$ cat config.mk
export PLATFORM = ihp-sg13g2
export DESIGN_NAME = alu_command_initiator
export DESIGN_NICKNAME = d
export VERILOG_FILES = /design/src/rtl/alu_command_initiator.sv
export SDC_FILE = /design/constraint.sdc
export NUM_CORES = 1
export LEC_CHECK = 0
export ABC_AREA = 0
export BUFFER_PORTS_ARGS = -buffer_cell sg13g2_buf_2
export CAP_MARGIN = 20
export CORE_MARGIN = 30
export CORE_UTILIZATION = 30
export CTS_CLUSTER_SIZE = 4
export DETAILED_ROUTE_END_ITERATION = 6
export PLACE_DENSITY_LB_ADDON = 0.1
export SLEW_MARGIN = 20
export SYNTH_ARGS = -nofsm -noshare
export SYNTH_HDL_FRONTEND = slang
export SYNTH_SLANG_ARGS = --single-unit
$ cat constraint.sdc
create_clock -name Clk_In -period 5.75 [get_ports Clk_In]
set_clock_uncertainty 0.15 [all_clocks]
set_input_delay 1.15 -clock Clk_In [delete_from_list [all_inputs] [get_ports Clk_In]]
set_output_delay 1.15 -clock Clk_In [all_outputs]
set_load 0.02 [all_outputs]
$ cat src/rtl/alu_command_initiator.sv
// Valid/ready front-end for the 32-bit combinational ALU: captures one command,
// holds it on the ALU inputs for a settle window, then returns Result/Carry.
module alu_command_initiator #(
    parameter int SETTLE_CYCLES = 2,
    parameter int COUNT_WIDTH   = 16
) (
    input  logic                   Clk_In,
    input  logic                   Reset_In,
    input  logic                   Cmd_Valid_In,
    output logic                   Cmd_Ready_Out,
    input  logic [3:0]             Cmd_Op_In,
    input  logic                   Cmd_Chain_In,
    input  logic [31:0]            Cmd_A_In,
    input  logic [31:0]            Cmd_B_In,
    output logic                   ALU_Enable_Out,
    output logic [3:0]             ALU_Operation_Select_Out,
    output logic [31:0]            ALU_Data_A_Out,
    output logic [31:0]            ALU_Data_B_Out,
    input  logic [31:0]            ALU_Result_In,
    input  logic                   ALU_Carry_In,
    output logic                   Rsp_Valid_Out,
    input  logic                   Rsp_Ready_In,
    output logic [31:0]            Rsp_Result_Out,
    output logic                   Rsp_Carry_Out,
    output logic                   Rsp_Error_Out,
    output logic [COUNT_WIDTH-1:0] Op_Count_Out
);

    typedef enum logic [1:0] {
        IDLE    = 2'd0,
        DRIVE   = 2'd1,
        RESPOND = 2'd2
    } state_t;

    localparam logic [3:0] LAST_CNT = 4'(SETTLE_CYCLES - 1);

    state_t                 state_q, state_d;
    logic [3:0]             cnt_q, cnt_d;
    logic [3:0]             op_q, op_d;
    logic [31:0]            a_q, a_d;
    logic [31:0]            b_q, b_d;
    logic [31:0]            res_q, res_d;
    logic                   carry_q, carry_d;
    logic                   err_q, err_d;
    logic [31:0]            chain_q, chain_d;
    logic [COUNT_WIDTH-1:0] count_q, count_d;

    logic        accept;
    logic        div_zero;
    logic [31:0] eff_a;

    // Ready is qualified by reset so nothing is accepted while reset is held.
    assign Cmd_Ready_Out = (state_q == IDLE) && !Reset_In;
    assign accept        = Cmd_Valid_In && Cmd_Ready_Out;
    assign eff_a         = Cmd_Chain_In ? chain_q : Cmd_A_In;
    assign div_zero      = ((Cmd_Op_In == 4'h6) || (Cmd_Op_In == 4'h7)) && (Cmd_B_In == 32'h0);

    // Enable/valid decode straight from state so an async reset drops them at once.
    assign ALU_Enable_Out           = (state_q == DRIVE);
    assign Rsp_Valid_Out            = (state_q == RESPOND);
    assign ALU_Operation_Select_Out = op_q;
    assign ALU_Data_A_Out           = a_q;
    assign ALU_Data_B_Out           = b_q;
    assign Rsp_Result_Out           = res_q;
    assign Rsp_Carry_Out            = carry_q;
    assign Rsp_Error_Out            = err_q;
    assign Op_Count_Out             = count_q;

    // Next-state and datapath update; ALU-facing registers only load for ops that use the ALU.
    always_comb begin
        state_d = state_q;
        cnt_d   = cnt_q;
        op_d    = op_q;
        a_d     = a_q;
        b_d     = b_q;
        res_d   = res_q;
        carry_d = carry_q;
        err_d   = err_q;
        chain_d = chain_q;
        count_d = count_q;
        case (state_q)
            IDLE: begin
                if (accept) begin
                    if (div_zero) begin
                        res_d   = 32'hFFFF_FFFF;
                        carry_d = 1'b0;
                        err_d   = 1'b1;
                        state_d = RESPOND;
                    end else begin
                        op_d    = Cmd_Op_In;
                        a_d     = eff_a;
                        b_d     = Cmd_B_In;
                        cnt_d   = 4'd0;
                        state_d = DRIVE;
                    end
                end
            end
            DRIVE: begin
                cnt_d = cnt_q + 4'd1;
                if (cnt_q == LAST_CNT) begin
                    res_d   = ALU_Result_In;
                    carry_d = ALU_Carry_In;
                    err_d   = 1'b0;
                    chain_d = ALU_Result_In;
                    state_d = RESPOND;
                end
            end
            RESPOND: begin
                if (Rsp_Ready_In) begin
                    count_d = count_q + 1'b1;
                    state_d = IDLE;
                end
            end
            default: state_d = IDLE;
        endcase
    end

    // State and datapath registers; reset discards any in-flight command.
    always_ff @(posedge Clk_In or posedge Reset_In) begin
        if (Reset_In) begin
            state_q <= IDLE;
            cnt_q   <= '0;
            op_q    <= '0;
            a_q     <= '0;
            b_q     <= '0;
            res_q   <= '0;
            carry_q <= 1'b0;
            err_q   <= 1'b0;
            chain_q <= '0;
            count_q <= '0;
        end else begin
            state_q <= state_d;
            cnt_q   <= cnt_d;
            op_q    <= op_d;
            a_q     <= a_d;
            b_q     <= b_d;
            res_q   <= res_d;
            carry_q <= carry_d;
            err_q   <= err_d;
            chain_q <= chain_d;
            count_q <= count_d;
        end
    end

endmodule

==> results of run 1 <==
-- how the worst max path moves through the flow --
| stage | endpoint | slack, ps | cells after the start |
|---|---|---|---|
| floorplan | ALU_Data_A_Out[0] | 1590 | 1 |
| global placement | ALU_Data_A_Out[24] | 2250 | 11 |
| detailed placement | ALU_Data_A_Out[26] | 2180 | 11 |
| CTS | ALU_Data_A_Out[22] | 2570 | 11 |
| global route | ALU_Data_A_Out[26] | 2410 | 11 |
| finish | ALU_Data_A_Out[22] | 2590 | 11 |
-- state kept, by name, indices dropped and copies added, names as in the netlist --
name / count
Rsp_Error_Out: 1
cnt_q: 4
Rsp_Carry_Out: 1
chain_q: 32
state_q: 2
ALU_Operation_Select_Out: 4
Rsp_Result_Out: 32
Op_Count_Out: 16
ALU_Data_B_Out: 32
ALU_Data_A_Out: 32
-- cell usage after synthesis --
| cell | instances |
|---|---|
| a21o_1 | 2 |
| a21oi_1 | 35 |
| and2_1 | 3 |
| and3_1 | 3 |
| and4_1 | 1 |
| buf_1 | 13 |
| buf_2 | 6 |
| buf_4 | 8 |
| dfrbpq_1 | 156 |
| inv_1 | 50 |
| mux2_1 | 123 |
| nand2_1 | 23 |
| nand2b_1 | 2 |
| nand3_1 | 6 |
| nand4_1 | 4 |
| nor2_1 | 39 |
| nor2b_1 | 1 |
| nor3_1 | 3 |
| nor4_1 | 7 |
| nor4_2 | 2 |
| o21ai_1 | 13 |
| or2_1 | 1 |
| or4_1 | 1 |
| xnor2_1 | 14 |
| xor2_1 | 3 |
-- placed cells by master, fill, tap and decap left out, drive strengths merged, types with 2 or more instances in the layout --
cell type and instances:
nand2b 2, inv 54, and3 3, a21o 2, a21oi 35, xor2 3, and2 3, nor2 39
nand2 23, nand3 6, nor3 3, o21ai 13, nor4 9, nand4 4, dfrbpq 156, mux2 123
buf 328, xnor2 14
-- cell type report --
class,instances,area share [%]
Multi-Input combinational cell,286,24.1
Sequential cell,156,48.9
Clock inverter,4,0.139
Inverter,50,1.74
Clock buffer,49,9.62
Timing Repair Buffer,279,15.6
-- kinds of logic (layout without fill, tap and decap cells) --
group,Yosys count,in the layout,share of synthesized area (%)
AO/OA/AOI/OAI,50,50,3.86
XOR/XNOR,17,17,2.07
buffers and inverters,77,382,4.50
flip-flops,156,156,64.0
multiplexers,123,123,18.7
AND/OR/NAND/NOR,96,96,6.91
-- power groups by stage --
stage / sequential, W / clock [W] / combinational, W
final: 0.00232 / 0.00119 / 0.00111
after global routing: 0.00237 / 0.00126 / 0.00122
after detailed placement: 0.00234 / 0 / 0.00114
after CTS: 0.00233 / 0.00121 / 0.00114
after floorplan: 0.00250 / 0 / 0.000475
after global placement: 0.00233 / 0 / 0.00114
-- per-stage QoR --
step / total power (W) / instance area [um^2] / setup WS (ps) / cells / util (%)
after floorplan: 0.00298 / 11900 / 1590 / 519 / -
after global placement: 0.00347 / 14100 / 2250 / 771 / 36.0
after detailed placement: 0.00347 / 14100 / 2180 / 771 / 36.0
after CTS: 0.00469 / 15600 / 2570 / 824 / 39.9
after global routing: 0.00485 / 15600 / 2410 / 824 / 39.9
final: 0.00462 / 15600 / 2590 / 824 / 39.9
-- layer usage --
layer | share of wire (%) | vias to the layer above | GRT usage [%]
Metal2 | 50 | 2221 | 13.4
Metal4 | 0.84 | 0 | 0.138
Metal3 | 49 | 19 | 10.5
Metal5 | 0 | - | 0
Metal1 | - | 2491 | -
==> impl_metrics.tcl, run 1 <==
set metrics [dict create \
    die_h_um 260 \
    drt-total-wl_um 30200 \
    syn_area_um2 11900 \
    ys_types 25 \
    p_leak_nw 1580 \
    antenna_found_initial 0 \
    crit_chain "buf_2 -> nor4_1 -> nand4_1 -> or4_1 -> and2_1 -> buf_1 -> buf_1 -> buf_1 -> buf_1 -> buf_1 -> mux2_1" \
    cts_setup_buffers 0 \
    swShare_pct 24.2 \
    cts.sink_count 156 \
    synth_fp_nets 625 \
    metal3_length_um 14900 \
    synth_seq_cells 156 \
    setup_viol 0 \
    tightest_slew_ps 384 \
    synth_top_area_share_pct 64.0 \
    fill_cells 2400 \
    end_kind "flip-flop" \
    cts_buffers 49 \
    synthTopCellsByArea "dfrbpq_1 64%, mux2_1 19%, a21oi_1 2.7%, nor2_1 2.4%, inv_1 2.3%" \
    vias_per_cell 5.74 \
    slowest_delay_ps 290 \
    grt_pass1_vias 5375 \
    drv_fanout 1 \
    via_count 4731 \
    max_slew_margin_pct 84.7 \
    tritoncts "done" \
    r2r_end "ALU_Data_A_Out[22]" \
    violations "fanout limit" \
    die_w_um 260 \
    grt-ovfl-total 0 \
    grt_start_max_net_pins 17 \
    hpwl_um 24600 \
    hold_viol_final 0 \
    seq_area_um2 7640 \
    core_um2 39200 \
    critPathBufInv 6 \
    pwr-share-seq_pct 50.2 \
    multi_input_area_um2 3760 \
    syn_inst 519 \
    placementRows 52 \
    cpLargestDelayFamily "buffers and inverters" \
    start_util_pct 30.5 \
    final.period_utilization_pct 55.0 \
    status "finished with violations" \
    crit_start "Cmd_B_In[21]" \
    combPwrFrac_pct 24.0 \
    clk_latency_ps 370 \
    rsz0062_at_grt "false" \
    wl_per_cell_um 36.6 \
    portBuffers 226 \
    antenna_cells 0 \
    cp_slowest_cell "or4_1" \
    drc 0 \
    reg2reg_slack_ps 3260 \
    avgSynthCellArea_um2 23.0 \
    dr.first_iter.drc_count 142 \
    io_pins 227 \
    crit_type "in -> reg" \
    wl_metal4_um 254 \
    p_clk_share_pct 25.8 \
    htreeDepth 5 \
    setup_tns_ps 0 \
    fin_crit_ps 3160 \
    slew_viol_final 0 \
    drive_gt1_share_pct 33.6 \
    dr.pass1.iters 4 \
    worstHoldPathCells 1 \
    maxCapViolCount 0 \
    cp_max_fo 8 \
    ctsResizeCount 0 \
    hold_ws_ps 128 \
    hp-class "reg -> reg" \
    drtAntennaViolNets 0 \
    holdCritStartpoint "Op_Count_Out[15]" \
    nNetsFinal 928 \
    r2r-start "state_q[0]" \
    cts_hold_buf 0 \
    synth_seq_area_share_pct 64.0 \
    intPower_w 0.00350 \
    rr_worst_depth 9 \
    hold_end "Op_Count_Out[15]" \
    taps 0 \
    grt_usage_pct 5.95 \
    fmax_ghz 0.316 \
    required_ps 5850 \
    critPathArrivalTime_ps 3260 \
    cts_buffer_depth 3 \
    critPathMostFrequentCell "buf_1" \
    areaGrowthSynthToFinish_pct 30.9 \
    powerDensity_nw_per_um2 295 \
    worst_ir_drop_vdd_mv 4.08 \
    yosys_warnings 1 \
    cp-start-kind "input port" \
    grt_pass1_wl_um 44200 \
    wirelength_metal2_um 15000 \
    place_congestion 0.574 \
    cts_root_buf "buf_8" \
    fp.dieArea_um2 67400 \
    switchingPower_w 0.00112 \
    synth_area_leader_cell "dfrbpq_1" \
    path_clk_slew_ps 30 \
]
Note: power is estimated with default switching activity, not from simulation.
==> inputs of run 2 (changes only) <==
==> constraint.sdc (replaced) <==
create_clock -name Clk_In -period 3.3 [get_ports Clk_In]
set_clock_uncertainty 0.15 [all_clocks]
set_input_delay 0.66 -clock Clk_In [delete_from_list [all_inputs] [get_ports Clk_In]]
set_output_delay 0.66 -clock Clk_In [all_outputs]
set_load 0.02 [all_outputs]
==> run 2 against run 1 <==
The run still ends with fanout limit unresolved. First-iteration DRC count up 5.6%. Die area did not move. Worst setup slack got worse by 1400 ps. Via count decreased by 0.40%. Sequential share of layout area is 0.10 points lower.
==> impl_metrics.tcl, run 2 (synthesis gave the netlist of run 1 again) <==
set metrics [dict create \
    placementRows 52 \
    portBuffers 226 \
    violations "fanout limit" \
    cts_root_buf "buf_8" \
    reg2reg_slack_ps 1480 \
    powerDensity_nw_per_um2 515 \
    grt_start_max_net_pins 17 \
    nNetsFinal 931 \
    drive_gt1_share_pct 33.9 \
    crit_type "in -> reg" \
    multi_input_area_um2 3760 \
    cp-endpoint "ALU_Data_A_Out[14]" \
    setup_viol 0 \
    start_util_pct 30.5 \
    clk_latency_ps 370 \
    cts_buffer_depth 3 \
    core_um2 39200 \
    die_h_um 260 \
    switchingPower_w 0.00197 \
    drv_fanout 1 \
    fill_cells 2379 \
    p_clk_share_pct 25.8 \
    hold_viol_final 0 \
    place_congestion 0.599 \
    hp-class "reg -> reg" \
    final_cell_mix "227 x buf_2, 156 x dfrbpq_1, 123 x mux2_1" \
    fmax_ghz 0.466 \
    htreeDepth 5 \
    drt-total-wl_um 31000 \
    maxCapViolCount 0 \
    cts_buffers 49 \
    via_count 4712 \
    r2r_end "ALU_Data_A_Out[14]" \
    crit_chain "buf_2 -> nor4_1 -> nand4_1 -> or4_1 -> and2_1 -> buf_2 -> buf_1 -> mux2_1" \
    hpwl_um 25300 \
    dr.first_iter.drc_count 150 \
    cts_setup_buffers 0 \
    ctsResizeCount 0 \
    tightest_slew_ps 381 \
    grt_util_metal3_pct 10.7 \
    combPwrFrac_pct 24.1 \
    dr.pass1.iters 6 \
    hold_ws_ps 134 \
    critPathArrivalTime_ps 2250 \
    max_slew_margin_pct 84.8 \
    io_pins 227 \
    drtAntennaViolNets 0 \
    vias_per_cell 5.70 \
    slowest_delay_ps 300 \
    fp.dieArea_um2 67400 \
    die_w_um 260 \
    placedCellCount 774 \
    slew_viol_final 0 \
    pwr-share-seq_pct 50.1 \
    rsz0062_at_grt "false" \
    cp-start-kind "input port" \
    seq_area_um2 7640 \
    setup_tns_ps 0 \
    swShare_pct 24.4 \
    wl_per_cell_um 37.5 \
    final_cells 827 \
    r2r-start "state_q[0]" \
    cp_slowest_cell "or4_1" \
    critPathMostFrequentCell "buf_2" \
    intPower_w 0.00610 \
    path_clk_slew_ps 30 \
    fin_crit_ps 2150 \
    taps 0 \
    cts_hold_buf 0 \
    final.period_utilization_pct 65.0 \
    drc 0 \
    tritoncts "done" \
    crit_start "Cmd_B_In[21]" \
    required_ps 3400 \
    cts.sink_count 156 \
    antenna_cells 0 \
    grt_pass1_vias 5442 \
    use_metal4_pct 0 \
    p_leak_nw 1580 \
    cp_max_fo 8 \
    rr_worst_depth 6 \
    grt_pass1_wl_um 44600 \
    antenna_found_initial 0 \
    grt_usage_pct 6.05 \
    grt-ovfl-total 0 \
    status "finished with violations" \
    use_metal2_pct 13.8 \
    end_kind "flip-flop" \
    grt-busiest-layer "Metal2" \
    areaGrowthSynthToFinish_pct 31.2 \
    worst_ir_drop_vdd_mv 6.35 \
    final_common_cell "buf_2" \
]
run 2: layout make-up:
class | count | area share [%]
flip-flops and latches | 156 | 48.8
inverters | 50 | 1.75
clock inverters | 4 | 0.139
multi-input cells | 286 | 24.0
clock buffers | 49 | 9.60
repair buffers | 282 | 15.7
run 2: power groups by stage:
stage	clock [W]	combinational (W)	sequential, W
2_1_floorplan	0	0.000827	0.00434
3_3_place_gp	0	0.00200	0.00405
3_5_place_dp	0	0.00201	0.00406
4_1_cts	0.00212	0.00201	0.00406
5_1_grt	0.00220	0.00214	0.00411
6_report	0.00208	0.00195	0.00404
run 2: worst min-delay path by stage:
| stage | start | endpoint | slack (ps) | cells after the start |
|---|---|---|---|---|
| CTS | Rsp_Result_Out[14] | Rsp_Result_Out[14] | 140 | 2 |
| global placement | Op_Count_Out[15] | Op_Count_Out[15] | 120 | 1 |
| detailed placement | Rsp_Result_Out[14] | Rsp_Result_Out[14] | 130 | 2 |
| finish | Rsp_Result_Out[14] | Rsp_Result_Out[14] | 130 | 2 |
| floorplan | chain_q[1] | chain_q[1] | 150 | 1 |
| global route | Op_Count_Out[15] | Op_Count_Out[15] | 150 | 1 |
run 2: layer usage:
metal | wire, um | up-vias
Metal5 | 0 | -
Metal4 | 110 | 0
Metal3 | 15200 | 19
Metal2 | 15800 | 2203
Metal1 | - | 2490
run 2: through the flow:
stage	utilization, %	power, W	instance area (um^2)	setup slack, ps
floorplan	-	0.00517	11900	928
global placement	36.1	0.00605	14100	873
detailed placement	36.1	0.00607	14100	778
CTS	40.0	0.00818	15700	1180
global route	40.0	0.00846	15700	1090
finish	40.0	0.00807	15700	1150
run 2: critical path, delay by kind of cell:
kind | cells | cell delay (ps)
and+or+nand+nor | 4 | 930
buffers and inverters | 3 | 470
muxes | 1 | 180
==> inputs of run 3 (changes only) <==
==> constraint.sdc (replaced) <==
create_clock -name Clk_In -period 1.88 [get_ports Clk_In]
set_clock_uncertainty 0.15 [all_clocks]
set_input_delay 0.376 -clock Clk_In [delete_from_list [all_inputs] [get_ports Clk_In]]
set_output_delay 0.376 -clock Clk_In [all_outputs]
set_load 0.02 [all_outputs]
==> run 3 against run 2 <==
The run still ends with fanout limit unresolved. Worst hold slack worse by 100 ps. Wire length up 0.48%. Clock power up 76%. Largest cell class unchanged. Critical path type unchanged. Combinational power up 84%. Via count up 2.7%. Sequential cell count unchanged.
==> impl_metrics.tcl, run 3 (synthesis gave the netlist of run 1 again) <==
set metrics [dict create \
    max_slew_margin_pct 89.7 \
    vias_per_cell 5.69 \
    die_w_um 260 \
    switchingPower_w 0.00351 \
    dp_slack_ps -70.5 \
    final_cell_mix "235 x buf_2, 156 x dfrbpq_1, 123 x mux2_1" \
    status "finished with violations" \
    antenna_cells 0 \
    core_um2 39200 \
    wirelength_metal2_um 16300 \
    portBuffers 226 \
    power_w 0.0143 \
    drv_fanout 1 \
    swShare_pct 24.5 \
    place_congestion 0.587 \
    pwr-share-seq_pct 49.4 \
    cp-start-kind "input port" \
    hold_viol_final 0 \
    cts_root_buf "buf_8" \
    intPower_w 0.0108 \
    setup_viol 0 \
    final.period_utilization_pct 96.5 \
    tritoncts "done" \
    setup_ws_ps 65.1 \
    worst_ir_drop_vdd_mv 12.8 \
    violations "fanout limit" \
    hp-class "in -> reg" \
    grt_usage_pct 6.05 \
    final_cells 850 \
    dr.pass1.iters 4 \
    wl_metal4_um 125 \
    combPwrFrac_pct 25.0 \
    cts_buffers 49 \
    final_util_pct 41.1 \
    cts_buffer_depth 3 \
    grt_start_max_net_pins 17 \
    critPathArrivalTime_ps 1900 \
    required_ps 1970 \
    fin_crit_ps 1810 \
    end_kind "flip-flop" \
    powerDensity_nw_per_um2 891 \
    maxCapViolCount 0 \
    final_common_cell "buf_2" \
    taps 0 \
    die_h_um 260 \
    io_pins 227 \
    placementRows 52 \
    fill_cells 2396 \
    path_clk_slew_ps 30 \
    grt_pass1_wl_um 45000 \
    p_leak_nw 1560 \
    hpwl_um 25500 \
    crit_type "in -> reg" \
    antenna_found_initial 0 \
    fmax_ghz 0.551 \
    slew_viol_final 0 \
    cts.sink_count 156 \
    setup_tns_ps 0 \
    drc 0 \
    grt-ovfl-total 0 \
    worstHoldPathCells 3 \
    p_clk_share_pct 25.6 \
    nNetsFinal 954 \
    drive_gt1_share_pct 36.5 \
    cp_max_fo 8 \
    drtAntennaViolNets 0 \
    placedCellCount 794 \
    tightest_slew_ps 257 \
    drt-total-wl_um 31200 \
    clk_latency_ps 370 \
    wl_per_cell_um 36.7 \
    via_count 4837 \
    rr_worst_depth 7 \
    grt_pass1_vias 5622 \
    fp.dieArea_um2 67400 \
    start_util_pct 30.5 \
    dr.first_iter.drc_count 144 \
    htreeDepth 5 \
    areaGrowthSynthToFinish_pct 34.7 \
    metal3_length_um 14800 \
]
## run 3: worst max-delay path: stages
cell and delay [ps]:
dlygate4sd3_1 360, buf_2 90, nor4_2 140, nand3_1 120
buf_2 100, or4_1 210, buf_2 90, a21o_2 150
buf_8 80, buf_4 90, a21oi_1 90
## run 3: cell type report
type	count	area (um^2)	area share, %
inverter	50	278	1.73
timing repair buffer	305	2850	17.7
clock inverter	4	21.8	0.135
clock buffer	49	1500	9.35
sequential	156	7640	47.5
multi-input combinational	286	3790	23.6
## run 3: worst paths after layout
kind,start,end,slack [ps]
min in group asynchronous,Reset_In,chain_q[31],110
min,Cmd_B_In[27],ALU_Data_B_Out[27],30
max,Cmd_B_In[24],Rsp_Result_Out[5],70
min reg2reg,Rsp_Error_Out,Rsp_Error_Out,140
max in group asynchronous,Reset_In,ALU_Data_B_Out[6],920
max reg2reg,state_q[0],chain_q[0],380
## run 3: routing by layer
metal   track usage, %  vias up
Metal4               0        2
Metal1               -     2538
Metal5               0        -
Metal2            14.1     2269
Metal3            10.4       28
## run 3: power groups by stage
stage	Sequential, W	Clock [W]	Combinational, W
6_report	0.00709	0.00367	0.00358
5_1_grt	0.00723	0.00389	0.00389
4_1_cts	0.00711	0.00374	0.00364
3_5_place_dp	0.00714	0	0.00362
3_3_place_gp	0.00711	0	0.00360
2_1_floorplan	0.00761	0	0.00145
## run 3: timing repair
item | CTS | global route
setup buffers | 0 | 1
endpoints found under the setup margin | 0 | 21
hold endpoints to repair | 2 | 0
resized for setup | 0 | 7
hold buffers | 2 | 0
## run 3: through the flow
| step | instance area (um^2) | hold WS [ps] |
|---|---|---|
| floorplan | 11900 | 149 |
| global placement | 14500 | 121 |
| detailed placement | 14500 | 130 |
| CTS | 16000 | 1.65 |
| global route | 16100 | 7.96 |
| finish | 16100 | 33.8 |
